`config.mk`:
```
export PLATFORM = asap7
export DESIGN_NAME = display_scan_ctrl_flat
export DESIGN_NICKNAME = d
export VERILOG_FILES = /design/src/rtl/display_scan_ctrl_if.sv /design/src/rtl/display_scan_ctrl.sv /design/src/flat_wrapper.sv
export SDC_FILE = /design/constraint.sdc
export NUM_CORES = 1
export LEC_CHECK = 0
export BUFFER_PORTS_ARGS = -buffer_cell BUFx2_ASAP7_75t_R
export CORE_MARGIN = 1
export CORE_UTILIZATION = 50
export CORNER = TC
export CTS_CLUSTER_SIZE = 40
export DETAILED_ROUTE_END_ITERATION = 8
export GPL_TIMING_DRIVEN = 1
export PLACE_DENSITY = 0.7
export SLEW_MARGIN = 20
export SYNTH_ARGS = -nofsm -noshare
export SYNTH_HDL_FRONTEND = slang
export SYNTH_SLANG_ARGS = --single-unit
```
`constraint.sdc`:
```
# times in ps, capacitances in fF
create_clock -name i_clk -period 560 [get_ports i_clk]
set_input_delay 112 -clock i_clk [delete_from_list [all_inputs] [get_ports i_clk]]
set_output_delay 112 -clock i_clk [all_outputs]
set_load 3 [all_outputs]
```
`src/rtl/display_scan_ctrl_if.sv`:
```
// display_scan_ctrl_if: value handshake plus committed-result and scan outputs of the display controller
interface display_scan_ctrl_if #(
  parameter int NB_DATA = 8,
  parameter int NB_BCD  = 12
);
  logic               i_valid;
  logic [NB_DATA-1:0] i_data;
  logic               i_sign;
  logic               o_ready;
  logic               o_done;
  logic [NB_BCD-1:0]  o_bcd;
  logic               o_negative;
  logic [3:0]         o_an;
  logic [6:0]         o_seg;
  modport master (
    output i_valid, i_data, i_sign,
    input  o_ready, o_done, o_bcd, o_negative, o_an, o_seg
  );
  modport slave (
    input  i_valid, i_data, i_sign,
    output o_ready, o_done, o_bcd, o_negative, o_an, o_seg
  );
endinterface

```
`src/rtl/display_scan_ctrl.sv`:
```
// display_scan_ctrl: serial double-dabble converter feeding a 4-digit multiplexed 7-segment scanner
module display_scan_ctrl #(
  parameter int NB_DATA     = 8,
  parameter int NB_BCD      = 12,
  parameter int REFRESH_DIV = 50000
) (
  input logic i_clk,
  input logic i_rst,
  display_scan_ctrl_if.slave bus
);
  localparam int NB_SH  = NB_BCD + NB_DATA;
  localparam int NB_IT  = (NB_DATA > 1) ? $clog2(NB_DATA) : 1;
  localparam int NB_REF = $clog2(REFRESH_DIV);
  localparam logic [6:0] BLANK = 7'b1111111;
  typedef enum logic [1:0] {IDLE, CONV, COMMIT} state_t;
  state_t             state_q, state_d;
  logic [NB_SH-1:0]   sh_q, sh_d, adj;
  logic [NB_IT-1:0]   it_q, it_d;
  logic               sgn_q, sgn_d, neg_q, neg_d, done_q, done_d, neg_in;
  logic [NB_BCD-1:0]  bcd_q, bcd_d;
  logic [NB_DATA-1:0] mag;
  logic [NB_REF-1:0]  ref_q, ref_d;
  logic [1:0]         dig_q, dig_d;
  logic [3:0]         an_q, an_d;
  logic [6:0]         seg_q, seg_d;
  function automatic logic [6:0] seg7(input logic [3:0] d);
    case (d)
      4'd0: seg7 = 7'b1000000;
      4'd1: seg7 = 7'b1111001;
      4'd2: seg7 = 7'b0100100;
      4'd3: seg7 = 7'b0110000;
      4'd4: seg7 = 7'b0011001;
      4'd5: seg7 = 7'b0010010;
      4'd6: seg7 = 7'b0000010;
      4'd7: seg7 = 7'b1111000;
      4'd8: seg7 = 7'b0000000;
      4'd9: seg7 = 7'b0010000;
      default: seg7 = BLANK;
    endcase
  endfunction
  assign neg_in = bus.i_sign & bus.i_data[NB_DATA-1];
  assign mag    = neg_in ? -bus.i_data : bus.i_data;
  always_comb begin
    state_d = state_q;
    sh_d    = sh_q;
    it_d    = it_q;
    sgn_d   = sgn_q;
    bcd_d   = bcd_q;
    neg_d   = neg_q;
    done_d  = 1'b0;
    adj     = sh_q;
    for (int n = 0; n < NB_BCD / 4; n++)
      adj[NB_DATA+4*n +: 4] = (adj[NB_DATA+4*n +: 4] >= 4'd5) ? adj[NB_DATA+4*n +: 4] + 4'd3 : adj[NB_DATA+4*n +: 4];
    if (state_q == IDLE && bus.i_valid) begin
      sh_d    = {{NB_BCD{1'b0}}, mag};
      sgn_d   = neg_in;
      it_d    = '0;
      state_d = CONV;
    end else if (state_q == CONV) begin
      sh_d    = {adj[NB_SH-2:0], 1'b0};
      it_d    = it_q + 1'b1;
      state_d = (it_q == NB_IT'(NB_DATA - 1)) ? COMMIT : CONV;
    end else if (state_q == COMMIT) begin
      bcd_d   = sh_q[NB_DATA +: NB_BCD];
      neg_d   = sgn_q;
      done_d  = 1'b1;
      state_d = IDLE;
    end
    ref_d = (ref_q == NB_REF'(REFRESH_DIV - 1)) ? '0 : ref_q + 1'b1;
    dig_d = (ref_q == NB_REF'(REFRESH_DIV - 1)) ? dig_q + 2'd1 : dig_q;
    an_d  = ~(4'b0001 << dig_d);
    // segments follow the value being committed so o_seg never lags o_bcd
    seg_d = (dig_d == 2'd0) ? seg7(bcd_d[3:0]) :
            (dig_d == 2'd1) ? ((bcd_d[11:4] == 8'd0) ? BLANK : seg7(bcd_d[7:4])) :
            (dig_d == 2'd2) ? ((bcd_d[11:8] == 4'd0) ? BLANK : seg7(bcd_d[11:8])) :
            (neg_d ? 7'b0111111 : BLANK);
  end
  always_ff @(posedge i_clk) begin
    if (i_rst) begin
      state_q <= IDLE;
      sh_q    <= '0;
      it_q    <= '0;
      sgn_q   <= 1'b0;
      bcd_q   <= '0;
      neg_q   <= 1'b0;
      done_q  <= 1'b0;
      ref_q   <= '0;
      dig_q   <= 2'd0;
      an_q    <= 4'b1110;
      seg_q   <= 7'b1000000;
    end else begin
      state_q <= state_d;
      sh_q    <= sh_d;
      it_q    <= it_d;
      sgn_q   <= sgn_d;
      bcd_q   <= bcd_d;
      neg_q   <= neg_d;
      done_q  <= done_d;
      ref_q   <= ref_d;
      dig_q   <= dig_d;
      an_q    <= an_d;
      seg_q   <= seg_d;
    end
  end
  assign bus.o_ready    = (state_q == IDLE);
  assign bus.o_done     = done_q;
  assign bus.o_bcd      = bcd_q;
  assign bus.o_negative = neg_q;
  assign bus.o_an       = an_q;
  assign bus.o_seg      = seg_q;
endmodule

```
`src/flat_wrapper.sv`:
```
// flat-port wrapper written by rule: the top's interface ports become plain ports
module display_scan_ctrl_flat 
#(
  parameter int NB_DATA     = 8,
  parameter int NB_BCD      = 12,
  parameter int REFRESH_DIV = 50000
)
  (i_clk, i_rst, bus_i_valid, bus_i_data, bus_i_sign, bus_o_ready, bus_o_done, bus_o_bcd, bus_o_negative, bus_o_an, bus_o_seg);
  display_scan_ctrl_if #(.NB_DATA(NB_DATA), .NB_BCD(NB_BCD)) bus_i ();
  input logic i_clk;
  input logic i_rst;
  input wire logic [$bits(bus_i.i_valid)-1:0] bus_i_valid;
  input wire logic [$bits(bus_i.i_data)-1:0] bus_i_data;
  input wire logic [$bits(bus_i.i_sign)-1:0] bus_i_sign;
  output wire logic [$bits(bus_i.o_ready)-1:0] bus_o_ready;
  output wire logic [$bits(bus_i.o_done)-1:0] bus_o_done;
  output wire logic [$bits(bus_i.o_bcd)-1:0] bus_o_bcd;
  output wire logic [$bits(bus_i.o_negative)-1:0] bus_o_negative;
  output wire logic [$bits(bus_i.o_an)-1:0] bus_o_an;
  output wire logic [$bits(bus_i.o_seg)-1:0] bus_o_seg;
  assign bus_i.i_valid = bus_i_valid;
  assign bus_i.i_data = bus_i_data;
  assign bus_i.i_sign = bus_i_sign;
  assign bus_o_ready = bus_i.o_ready;
  assign bus_o_done = bus_i.o_done;
  assign bus_o_bcd = bus_i.o_bcd;
  assign bus_o_negative = bus_i.o_negative;
  assign bus_o_an = bus_i.o_an;
  assign bus_o_seg = bus_i.o_seg;
  display_scan_ctrl #(.NB_DATA(NB_DATA), .NB_BCD(NB_BCD), .REFRESH_DIV(REFRESH_DIV)) u_core (.i_clk(i_clk), .i_rst(i_rst), .bus(bus_i));
endmodule
```
`asap7_excerpts/config.mk`:
```
# Excerpt of asap7/config.mk
# The design's config.mk overrides what is set with ?=.
export DONT_USE_CELLS          = *x1p*_ASAP7* *xp*_ASAP7*
export DONT_USE_CELLS          += SDF* ICG*
export IO_PLACER_H             ?= M4
export IO_PLACER_V             ?= M5
export MIN_ROUTING_LAYER       ?= M2
export MIN_CLK_ROUTING_LAYER   ?= M4
export MAX_ROUTING_LAYER       ?= M7
```
`asap7_excerpts/tech.lef`:
```
# Excerpt of asap7/lef/asap7_tech_1x_201209.lef
LAYER M2
  TYPE ROUTING ;
  DIRECTION HORIZONTAL ;
  WIDTH 0.018 ;
  PITCH 0.045 0.036 ;
END M2
LAYER M3
  TYPE ROUTING ;
  DIRECTION VERTICAL ;
  PITCH 0.036 ;
  WIDTH 0.018 ;
END M3
LAYER M4
  TYPE ROUTING ;
  DIRECTION HORIZONTAL ;
  PITCH 0.048 ;
  WIDTH 0.024 ;
END M4
LAYER M5
  TYPE ROUTING ;
  DIRECTION VERTICAL ;
  PITCH 0.048 ;
  WIDTH 0.024 ;
END M5
LAYER M6
  TYPE ROUTING ;
  DIRECTION HORIZONTAL ;
  PITCH 0.064 ;
  WIDTH 0.032 ;
END M6
LAYER M7
  TYPE ROUTING ;
  DIRECTION VERTICAL ;
  PITCH 0.064 ;
  WIDTH 0.032 ;
  TYPE ROUTING ;
  DIRECTION VERTICAL ;
END M7
# Excerpt of asap7/lef/asap7sc7p5t_28_R_1x_220121a.lef
SITE asap7sc7p5t
  CLASS CORE ;
  SIZE 0.054 BY 0.270 ;
END asap7sc7p5t
```
`asap7_excerpts/setRC.tcl`:
```
# Excerpt of asap7/setRC.tcl
# Resistance in kohm and capacitance in fF, per um of wire. Final timing uses extracted values instead.
set_layer_rc -layer M2 -resistance 4.62311E-02 -capacitance 1.84542E-01
set_layer_rc -layer M3 -resistance 3.63251E-02 -capacitance 1.53955E-01
set_layer_rc -layer M4 -resistance 2.03083E-02 -capacitance 1.89434E-01
set_layer_rc -layer M5 -resistance 1.93005E-02 -capacitance 1.71593E-01
set_layer_rc -layer M6 -resistance 1.18619E-02 -capacitance 1.76146E-01
set_layer_rc -layer M7 -resistance 1.25311E-02 -capacitance 1.47030E-01
set_wire_rc -signal -resistance 3.23151E-02 -capacitance 1.73323E-01
set_wire_rc -clock -resistance 5.13971E-02 -capacitance 1.44549E-01
```
`asap7_excerpts/cells.lib`:
```
/* Parts of the Liberty data used for synthesis and timing (excerpt, values as in the source). It
   holds, for a selection of cell families, the type with the most total area after synthesis. Some
   cells of the worst setup path after synthesis are included. Some of that path's arcs have their
   delay table, with only the index points near the path's slews and loads. Of an arc's conditions,
   only those that set its delay on the path are kept. All files have the units and conditions of
   the first. Everything else is left out. */
/* asap7/lib/NLDM/asap7sc7p5t_AO_RVT_TT_nldm_211120.lib.gz */
library (asap7sc7p5t_AO_RVT_TT_nldm_211120) {
  delay_model : table_lookup;
  capacitive_load_unit (1,ff);
  leakage_power_unit : "1pW";
  time_unit : "1ps";
  voltage_unit : "1V";
  nom_temperature : 25;
  nom_voltage : 0.7;
  operating_conditions (PVT_0P7V_25C) {
    process : 1;
    temperature : 25;
    voltage : 0.7;
  }
  cell (AO21x1_ASAP7_75t_R) {
    area : 0.08748;
    leakage_power () {
      value : 121.333;
    }
    pin (Y) {
      direction : output;
      function : "(A1 * A2) + (B)";
      max_capacitance : 46.08;
    }
    pin (A1) {
      direction : input;
      capacitance : 0.556025;
    }
    pin (A2) {
      direction : input;
      capacitance : 0.57002;
    }
    pin (B) {
      direction : input;
      capacitance : 0.570737;
    }
  }
}
/* asap7/lib/NLDM/asap7sc7p5t_SEQ_RVT_TT_nldm_220123.lib */
library (asap7sc7p5t_SEQ_RVT_TT_nldm_220123) {
  lu_table_template (delay_template_7x7) {
    variable_1 : input_net_transition;
    variable_2 : total_output_net_capacitance;
  }
  cell (DFFHQNx1_ASAP7_75t_R) {
    area : 0.2916;
    leakage_power () {
      value : 229.737;
    }
    pin (QN) {
      direction : output;
      function : "IQN";
      max_capacitance : 46.08;
      timing () {
        related_pin : "CLK";
        timing_sense : non_unate;
        timing_type : rising_edge;
        cell_fall (delay_template_7x7) {
          index_1 ("5, 10");
          index_2 ("2.88, 5.76");
          values ( \
            "58.9449, 71.3712", \
            "60.6831, 73.1098" \
          );
        }
      }
    }
    pin (CLK) {
      direction : input;
      capacitance : 0.474736;
    }
    pin (D) {
      direction : input;
      capacitance : 0.558822;
    }
    ff (IQN,IQNN) {
      clocked_on : "CLK";
      next_state : "!D";
    }
  }
}
/* asap7/lib/NLDM/asap7sc7p5t_SIMPLE_RVT_TT_nldm_211120.lib.gz */
library (asap7sc7p5t_SIMPLE_RVT_TT_nldm_211120) {
  lu_table_template (delay_template_7x7_x1) {
    variable_1 : input_net_transition;
    variable_2 : total_output_net_capacitance;
  }
  cell (AND2x2_ASAP7_75t_R) {
    area : 0.08748;
    pin (Y) {
      direction : output;
      function : "(A * B)";
      max_capacitance : 92.16;
      timing () {
        related_pin : "B";
        timing_sense : positive_unate;
        timing_type : combinational;
        cell_rise (delay_template_7x7_x1) {
          index_1 ("5, 10");
          index_2 ("1.44, 2.88, 5.76");
          values ( \
            "19.3874, 22.9997, 29.2926", \
            "21.042, 24.6474, 30.9179" \
          );
        }
      }
    }
    pin (A) {
      direction : input;
      capacitance : 0.483326;
    }
    pin (B) {
      direction : input;
      capacitance : 0.526322;
    }
  }
  cell (AND3x1_ASAP7_75t_R) {
    area : 0.08748;
    leakage_power () {
      value : 100.76;
    }
    pin (Y) {
      direction : output;
      function : "(A * B * C)";
      max_capacitance : 46.08;
    }
    pin (A) {
      direction : input;
      capacitance : 0.589755;
    }
    pin (B) {
      direction : input;
      capacitance : 0.553015;
    }
    pin (C) {
      direction : input;
      capacitance : 0.55229;
    }
  }
  cell (NAND2x1_ASAP7_75t_R) {
    area : 0.08748;
    leakage_power () {
      value : 91.2355;
    }
    pin (Y) {
      direction : output;
      function : "(!A) + (!B)";
      max_capacitance : 46.08;
    }
    pin (A) {
      direction : input;
      capacitance : 0.990183;
    }
    pin (B) {
      direction : input;
      capacitance : 0.990331;
    }
  }
  cell (OR2x2_ASAP7_75t_R) {
    area : 0.08748;
    pin (Y) {
      direction : output;
      function : "(A) + (B)";
      max_capacitance : 92.16;
      timing () {
        related_pin : "B";
        timing_sense : positive_unate;
        timing_type : combinational;
        cell_fall (delay_template_7x7_x1) {
          index_1 ("20, 40");
          index_2 ("1.44, 2.88");
          values ( \
            "27.3217, 30.7461", \
            "33.2661, 36.7419" \
          );
        }
      }
    }
    pin (A) {
      direction : input;
      capacitance : 0.506717;
    }
    pin (B) {
      direction : input;
      capacitance : 0.520764;
    }
  }
  cell (OR3x1_ASAP7_75t_R) {
    area : 0.08748;
    leakage_power () {
      value : 98.7865;
    }
    pin (Y) {
      direction : output;
      function : "(A) + (B) + (C)";
      max_capacitance : 46.08;
    }
    pin (A) {
      direction : input;
      capacitance : 0.591509;
    }
    pin (B) {
      direction : input;
      capacitance : 0.553062;
    }
    pin (C) {
      direction : input;
      capacitance : 0.553348;
    }
  }
  cell (OR4x1_ASAP7_75t_R) {
    area : 0.10206;
    pin (Y) {
      direction : output;
      function : "(A) + (B) + (C) + (D)";
      max_capacitance : 46.08;
      timing () {
        related_pin : "D";
        timing_sense : positive_unate;
        timing_type : combinational;
        cell_fall (delay_template_7x7_x1) {
          index_1 ("20, 40, 80");
          index_2 ("1.44, 2.88");
          values ( \
            "43.6281, 50.2253", \
            "47.0284, 53.5922", \
            "52.0525, 58.8766" \
          );
        }
      }
    }
    pin (A) {
      direction : input;
      capacitance : 0.596175;
    }
    pin (B) {
      direction : input;
      capacitance : 0.551855;
    }
    pin (C) {
      direction : input;
      capacitance : 0.547777;
    }
    pin (D) {
      direction : input;
      capacitance : 0.567232;
    }
  }
  cell (XOR2x2_ASAP7_75t_R) {
    area : 0.16038;
    pin (Y) {
      direction : output;
      function : "(A * !B) + (!A * B)";
      max_capacitance : 92.16;
      timing () {
        related_pin : "B";
        timing_sense : negative_unate;
        timing_type : combinational;
        when : "A";
        cell_rise (delay_template_7x7_x1) {
          index_1 ("10, 20, 40");
          index_2 ("1.44, 2.88, 5.76");
          values ( \
            "34.2749, 38.0655, 44.5554", \
            "37.7394, 41.5295, 48.0387", \
            "43.6157, 47.4716, 53.9766" \
          );
        }
      }
    }
    pin (A) {
      direction : input;
      capacitance : 0.920837;
    }
    pin (B) {
      direction : input;
      capacitance : 0.972031;
    }
  }
}
```
## After elaboration in Yosys (flattened, before gate mapping)

Memories as Yosys holds them, arrays and structs flattened.
Cells that the tools add are included.

| word-level totals | value |
|---|---|
| register bits | 69 |
| memory bits (read-only) | 336 |
| input port bits | 12 |
| memories kept | 3 |

Memories:

| memory | depth | width | read ports | clocked after Yosys merged registers in | write ports | RTL line | text |
|---|---|---|---|---|---|---|---|
| (no name shown) | 16 | 7 | 1 | 0 | 0 | display_scan_ctrl.sv:27 | `case (d)` |
| (no name shown) | 16 | 7 | 1 | 0 | 0 | display_scan_ctrl.sv:27 |  |
| (no name shown) | 16 | 7 | 1 | 0 | 0 | display_scan_ctrl.sv:27 |  |

| cells by class | value |
|---|---|
| add/sub/neg operators | 7 |
| order comparisons | 3 |
| equal/unequal tests | 6 |
| shifts and indexed selects | 1 |
| muxes and demuxes | 24 |
| bitwise logic cells | 2 |
| reductions and logical operators | 11 |

Operators by type and width:

| cell | number |
|---|---|
| $mux 7 | 6 |
| $mux 12 | 3 |
| $mux 8 | 3 |
| $add 16x1->16 const B | 1 |
| $eq 16x16->1 const B | 1 |
| $ge 4x3->1 const B | 3 |
| $add 4x2->4 const B | 2 |
| $logic_not 8->1 | 1 |
| $mux 2 | 4 |
| $mux 4 | 2 |
| $neg 8->8 | 1 |
| $mux 1 | 5 |
| $eq 2x1->1 const B | 2 |
| $eq 2x2->1 const B | 2 |
| $logic_not 2->1 | 2 |
| $logic_not 4->1 | 1 |
| $not 4->4 | 1 |
| $reduce_bool 2->1 | 2 |
| $reduce_or 2->1 | 2 |
| $shl 1x2->4 const A | 1 |
| $add 3x1->3 const B | 1 |
| $add 3x2->3 const B | 1 |
| $eq 3x3->1 const B | 1 |
| $mux 3 | 1 |
| other kinds (5) | 5 |

## Logic depth before layout (Yosys ltp)

| logic depth | value |
|---|---|
| depth in word-level cells | 9 |
| depth in mapped cells | 9 |
| mapped depth without buffers | 6 |

## Worst setup path after synthesis

Ideal clock, no wire load.

| timing | value |
|---|---|
| kind | register to register |
| from | register u_core.ref_q[0] |
| to | register u_core.ref_q[15] |
| library setup time | 17.4 ps |
| data arrival time | 312.4 ps |
| data required time | 542.6 ps |
| path slack | 230.3 ps |
| stages on the path, launching flop included | 7 |
| clock period less this slack | 329.7 ps |
| path through | DFFHQNx1 OR5x1 OR5x1 OR4x1 OR2x2 XOR2x2 AND2x2 |

| on the way | value |
|---|---|
| word-level cells in the longest chain between the ends | 2 |
| elaborated cells on any way between the ends | 3 |
| those cells by class | add/sub: 1; eq/ne: 1; reduce/logical: 1 |

RTL lines:

| element | RTL line | text |
|---|---|---|
| start: declaration | display_scan_ctrl.sv:22 | `logic [NB_REF-1:0] ref_q, ref_d;` |
| start signal: assignment | display_scan_ctrl.sv:99 | `ref_q <= ref_d;` |
| parallel branches: the longest is 2 deep, another holds $add 16x1->16 | -- |  |

Several ways; the timed one is not identified.
A chain may end at the register's enable or synchronous reset.

## Worst setup path in the final report

| timing | value |
|---|---|
| from | register u_core.state_q[1] |
| to | register u_core.seg_q[2] (netlist: u_core.bus.o_seg[2]) |

| on the way | value |
|---|---|
| word-level cells in the longest chain between the ends | 9 |
| elaborated cells on any way between the ends | 17 |
| those cells by class | eq/ne: 2; mux: 8; reduce/logical: 4; memory: 3 |

RTL lines:

| element | RTL line | text |
|---|---|---|
| start: declaration | display_scan_ctrl.sv:16 | `state_t state_q, state_d;` |
| start signal: assignment | display_scan_ctrl.sv:92 | `state_q <= state_d;` |
| $eq 2x2->1 | display_scan_ctrl.sv:63 | `end else if (state_q == COMMIT) begin` |
| $mux 12 | display_scan_ctrl.sv:63 |  |
| $mux 12 | display_scan_ctrl.sv:59 | `end else if (state_q == CONV) begin` |
| $mux 12 * | display_scan_ctrl.sv:54 | `if (state_q == IDLE && bus.i_valid) begin` |
| $mem_v2 16x7 / $logic_not 4->1 (equally long branches) | -- |  |
| $mux 7 (2 in series) | display_scan_ctrl.sv:75 | `(dig_d == 2'd2) ? ((bcd_d[11:8] == 4'd0) ? BLANK : seg7(bcd_d[11:8])) :` |
| $mux 7 | display_scan_ctrl.sv:74 | `(dig_d == 2'd1) ? ((bcd_d[11:4] == 8'd0) ? BLANK : seg7(bcd_d[7:4])) :` |
| $mux 7 * | display_scan_ctrl.sv:73 | `seg_d = (dig_d == 2'd0) ? seg7(bcd_d[3:0]) :` |
| end signal: assignment | display_scan_ctrl.sv:102 | `seg_q <= seg_d;` |
| end: declaration | display_scan_ctrl.sv:25 | `logic [6:0] seg_q, seg_d;` |

Mark *: on every way between the ends. The rest lies on a longest branch, timed or not.

## Cells and area after synthesis, for the excerpt's cell types

Instances and area:

| library cell | number | total area (um2) |
|---|---|---|
| DFFHQNx1 | 69 | 20.120 |
| NAND2x1 | 51 | 4.461 |
| AO21x1 | 40 | 3.499 |
| AND3x1 | 38 | 3.324 |
| OR3x1 | 29 | 2.537 |
| AND2x2 | 28 | 2.449 |
| XOR2x2 | 8 | 1.283 |
| OR4x1 | 9 | 0.919 |
| OR2x2 | 10 | 0.875 |
| other types (30) | 214 | 22.424 |
| total | 496 | 61.892 |

## Slew, load and delay along the worst setup path after synthesis

Ideal clock, no wire load.

| start of the path | value |
|---|---|
| kind | register to register |
| launch clock arrival | 0.0 ps |

Arc by arc:

| library cell | timing arc | edges | slew at the input (ps) | load (fF) | cell delay (ps) |
|---|---|---|---|---|---|
| DFFHQNx1 | CLK to QN | rise to fall | 0.0 | 4.19 | 62.8 |
| OR5x1 | A to Y | fall to fall | 43.2 | 3.07 | 58.2 |
| OR5x1 | D to Y | fall to fall | 32.9 | 3.17 | 63.1 |
| OR4x1 | D to Y | fall to fall | 33.5 | 2.05 | 48.7 |
| OR2x2 | B to Y | fall to fall | 23.5 | 1.51 | 28.5 |
| XOR2x2 | B to Y | fall to rise | 11.7 | 0.53 | 32.5 |
| AND2x2 | B to Y | rise to rise | 8.9 | 0.56 | 18.5 |

| at the end point | value |
|---|---|
| data arrival time | 312.4 ps |
| data required time | 542.6 ps |
| path slack | 230.3 ps |

==> impl.org <==
** CTS
- The number of setup buffers added after CTS is 0.
- The cell sitting at the root of the clock tree is a BUFx4_ASAP7_75t_R.
- Count of cells resized by post-cts repair :: 0
- Maximum level of the CTS H-tree :: 3
- The number of clock buffers added by TritonCTS is 9.
- At the later pin of the worst-skew pair, clock insertion delay measures 64 ps.
- Clock sink count :: 69
- CTS tree :: built
- For this design, the CTS-stage hold fixing added 0 buffers.
- The clock passes through at most 2 buffers.
- Register clock-pin slew on the reported worst setup and hold paths :: 23 ps

** Worst setup path
- The most critical setup path has its endpoint at u_core.bus.o_seg[2].
- Depth of the most critical reg-to-reg path :: 7
- Worst reg2reg path startpoint :: u_core.state_q[1]
- The worst register-to-register path ends at u_core.bus.o_seg[2].
- For flop-to-flop paths, the worst setup slack is 174 ps.
- Required time at the endpoint of the critical path :: 610 ps
- Crit path arrival time :: 436 ps
- Type of the setup path with the least slack :: flop to flop
- Of all nets on the critical path, the largest fanout is 30.
- STA classifies the critical path endpoint as a flop.
- The critical path starts at u_core.state_q[1].
- Sort of element at the start of the critical path :: flop

** Power and ir drop
- For this design the static power due to leakage is approximately 64 nW.
- The design draws 0.296 mW.
- For this design the ratio of total power to cell area is 4420 mW/mm^2.
- VDD IR max :: 3020 uV

** Yosys
- Counting flops and latches in the post-synthesis netlist gives 69.
- Number of distinct library cells after synthesis :: 39
- Share of synthesized registers carrying an async set or reset :: 0
- Synth Net Count :: 508
- Counting every instance in the synthesized netlist gives 496.
- Averaged over all synthesized cells, the footprint is ~0.12 sq um.
- Syn. warnings :: 1
- Netlist area before placement :: 61.9 sq um
- Among all flip-flop cells after synthesis, the most frequent one is DFFHQNx1_ASAP7_75t_R.
- Sequential area share after synthesis :: 0.325

** STA
- In the finished design, the share of the clock period the worst path needs comes to 0.689.
- Derived from the worst setup path, the maximum achievable clock frequency is 2590 MHz.
- Fin worst setup slack :: 174 ps
- Setup Skew :: 4.17 ps
- Total negative slack for setup checks :: 0 ps
- Final setup violating endpoints :: 0
- The number of hold-slack violations in the final timing report is 0.
- The smallest clock period supported by the final layout is computed as 386 ps.
- Setup repair after global routing left no endpoint under its margin.
- Slew headroom :: 0.421
- Worst-margin pin slew :: 185 ps
- Number of slew-limit violations in the final report :: 0

** Route
- In the routed design, unresolved DRC markers number 0.
- Dividing the detail-routed wire length by the instance count gives 1.86 um.
- Detailed Route Iter0 Violations :: 79
- Final wirelength :: roughly 1100 um
- The detailed router placed 4455 vias in this run.
- Antenna violation net count after detailed routing :: 0
- Dividing the detail-routed via count by the number of cells gives 7.40.
- Before antenna repair, the detailed router went through 4 iterations.

** Place
- In this run the tool buffered the top-level ports with 37 buffer cells.
- At the end of routability-driven placement, the weighted congestion stood at a little under 0.6.
- Before CTS, the worst setup slack after placement is ~180 ps.
- After legalization and detailed placement, the total HPWL measured around 840 um.

** Hold path
- The path class of the tightest hold or removal check is flop to flop.
- Min-delay src :: u_core.ref_q[14]

** Global routing
- Number of global-route vias before repair :: 4099
- Summed over all layers, the global routing overflow is 0.
- Global-route wire length before repair :: 1860 um
- Total global routing track utilization :: 0.0803
- Entering global routing, the biggest net connects 31 pins.

** Floorplan
- Die area :: 172 sq um
- Horizontal extent of the die :: 13.1 um
- The initial utilization of the core area, before any placement, comes to 0.518.
- The die is roughly 13 um tall.
- After floorplanning, the core was divided into 40 placement rows.
- Core region area :: 120 sq um
- 38 I/O pins were placed.

** Layout
- Layout filler cell count :: 637
- Count of antenna diodes in the layout :: 0
- Compared with the post-synthesis result, the final layout area differs by 8.17%.
- Share of layout cells above drive strength 1 :: 0.297
- Number of nets in the layout :: 529

** Outcome
- Result of the run :: finished clean

** Flow run
- Across the run, the number of max-cap violations was 0.
==> metrics by stage <==
stage | util | area [sq um] | hold WS, ps | cells
2_1_floorplan | - | 61.9 | 66.1 | 496
3_3_place_gp | 0.543 | 65.0 | 68.2 | 586
3_5_place_dp | 0.543 | 65.0 | 69.3 | 586
4_1_cts | 0.560 | 67.0 | 69.4 | 602
5_1_grt | 0.560 | 67.0 | 72.1 | 602
6_report | 0.560 | 67.0 | 68.8 | 602
==> kinds of logic after synthesis <==
group	synth area share
AO/OA/AOI/OAI	0.250
AND/OR/NAND/NOR	0.313
adder cells (fa/ha/maj)	0.00212
flip-flops	0.325
XOR/XNOR	0.0415
buffers and inverters	0.0681
==> sequential cells by signal, summed over array words and instances, names as in the netlist <==
register / flops
u_core.bus.o_an: 4
u_core.bus.o_bcd: 12
u_core.bus.o_done: 1
u_core.bus.o_negative: 1
u_core.bus.o_seg: 7
u_core.dig_q: 2
u_core.it_q: 3
u_core.ref_q: 16
u_core.sgn_q: 1
u_core.sh_q: 20
u_core.state_q: 2
==> worst min path at each step <==
stage	endpoint	slack (ps)	depth (start not counted)
floorplan	u_core.ref_q[9]	66	2
global placement	u_core.ref_q[14]	68	2
detailed placement	u_core.ref_q[14]	69	2
CTS	u_core.ref_q[14]	69	2
global route	u_core.ref_q[13]	72	2
finish	u_core.ref_q[14]	69	2
==> cells in the mapped netlist (2+ instances only) <==
| library cell | number | area (sq um) |
|---|---|---|
| AOI221x1_ASAP7_75t_R | 3 | 0.612 |
| AOI211x1_ASAP7_75t_R | 7 | 1.22 |
| OR5x1_ASAP7_75t_R | 4 | 0.467 |
| AOI22x1_ASAP7_75t_R | 4 | 0.583 |
| INVx1_ASAP7_75t_R | 46 | 2.01 |
| OAI22x1_ASAP7_75t_R | 6 | 0.875 |
| NOR2x1_ASAP7_75t_R | 15 | 1.31 |
| AO21x1_ASAP7_75t_R | 40 | 3.50 |
| OA211x2_ASAP7_75t_R | 17 | 1.98 |
| BUFx2_ASAP7_75t_R | 27 | 1.97 |
| AO221x1_ASAP7_75t_R | 12 | 1.75 |
| AOI21x1_ASAP7_75t_R | 7 | 0.816 |
| OA21x2_ASAP7_75t_R | 13 | 1.33 |
| OA222x2_ASAP7_75t_R | 4 | 0.700 |
| AND4x1_ASAP7_75t_R | 10 | 1.02 |
| XNOR2x2_ASAP7_75t_R | 8 | 1.28 |
| AO32x1_ASAP7_75t_R | 5 | 0.583 |
| NOR3x2_ASAP7_75t_R | 3 | 0.875 |
| DFFHQNx1_ASAP7_75t_R | 69 | 20.1 |
| XOR2x2_ASAP7_75t_R | 8 | 1.28 |
| AND2x2_ASAP7_75t_R | 28 | 2.45 |
| OR5x2_ASAP7_75t_R | 2 | 0.262 |
| OAI21x1_ASAP7_75t_R | 7 | 0.816 |
| BUFx3_ASAP7_75t_R | 2 | 0.175 |
| NOR3x1_ASAP7_75t_R | 2 | 0.321 |
| AO22x1_ASAP7_75t_R | 2 | 0.262 |
| AND3x1_ASAP7_75t_R | 38 | 3.32 |
| NAND2x1_ASAP7_75t_R | 51 | 4.46 |
| OR2x2_ASAP7_75t_R | 10 | 0.875 |
| OR3x1_ASAP7_75t_R | 29 | 2.54 |
| OR4x1_ASAP7_75t_R | 9 | 0.919 |
==> placed cells by master (no fill, tap or decap), drive strengths merged <==
| cell | synthesis | routed |
|---|---|---|
| OAI22 | 6 | 6 |
| AOI21 | 7 | 7 |
| OR4 | 10 | 10 |
| OR5 | 6 | 6 |
| OAI21 | 7 | 7 |
| NAND2 | 52 | 52 |
| AO221 | 12 | 12 |
| XOR2 | 8 | 8 |
| NAND3 | 1 | 1 |
| OA222 | 4 | 4 |
| AO21 | 40 | 40 |
| AOI221 | 3 | 3 |
| OA211 | 17 | 17 |
| BUF | 29 | 54 |
| AND4 | 10 | 10 |
| MAJ | 1 | 1 |
| OR2 | 11 | 11 |
| NOR2 | 15 | 15 |
| AO211 | 1 | 1 |
| AOI22 | 4 | 4 |
| AND2 | 28 | 28 |
| NOR3 | 5 | 5 |
| DFFHQN | 69 | 69 |
| OR3 | 29 | 29 |
| AO22 | 2 | 2 |
| INV | 47 | 48 |
| OA21 | 13 | 13 |
| XNOR2 | 8 | 8 |
| AOI211 | 7 | 7 |
| AO31 | 1 | 1 |
| AO32 | 5 | 5 |
| AND3 | 38 | 38 |
==> cell type report <==
cell class / instances / area, sq um / share of cell area
clock buffers: 15 / 1.90 / 0.0283
repair buffers: 39 / 2.87 / 0.0429
inverters: 47 / 2.07 / 0.0309
clock inverters: 1 / 0.102 / 0.00152
well taps: 80 / 2.33 / 0.0348
flip-flops and latches: 69 / 20.1 / 0.301
multi-input cells: 351 / 37.6 / 0.561
==> routing by layer <==
| metal | routed length [um] | vias to the layer above | global-route usage | share of wire |
|---|---|---|---|---|
| M7 | 0 | - | 0 | 0 |
| M6 | 0 | 0 | 0 | 0 |
| M5 | 30 | 0 | 0.0268 | 0.027 |
| M4 | 94 | 31 | 0.0260 | 0.084 |
| M3 | 513 | 220 | 0.145 | 0.46 |
| M2 | 478 | 2398 | 0.196 | 0.43 |
| M1 | - | 1806 | - | - |
==> power breakdown <==
group | total (mW) | switching [mW] | internal (mW)
Clock | 0.115 | 0.0514 | 0.0635
Combinational | 0.0275 | 0.0151 | 0.0123
Sequential | 0.153 | 0.00403 | 0.149
==> critical path, cell delays in order (launching register included) <==
cell and delay, ps:
DFFHQNx1_ASAP7_75t_R 52, BUFx3_ASAP7_75t_R 43, INVx2_ASAP7_75t_R 58, AO21x1_ASAP7_75t_R 45, AO22x1_ASAP7_75t_R 39, OR5x1_ASAP7_75t_R 67, OA211x2_ASAP7_75t_R 48, OAI22x1_ASAP7_75t_R 14
Note: power is estimated with default switching activity, not from simulation.
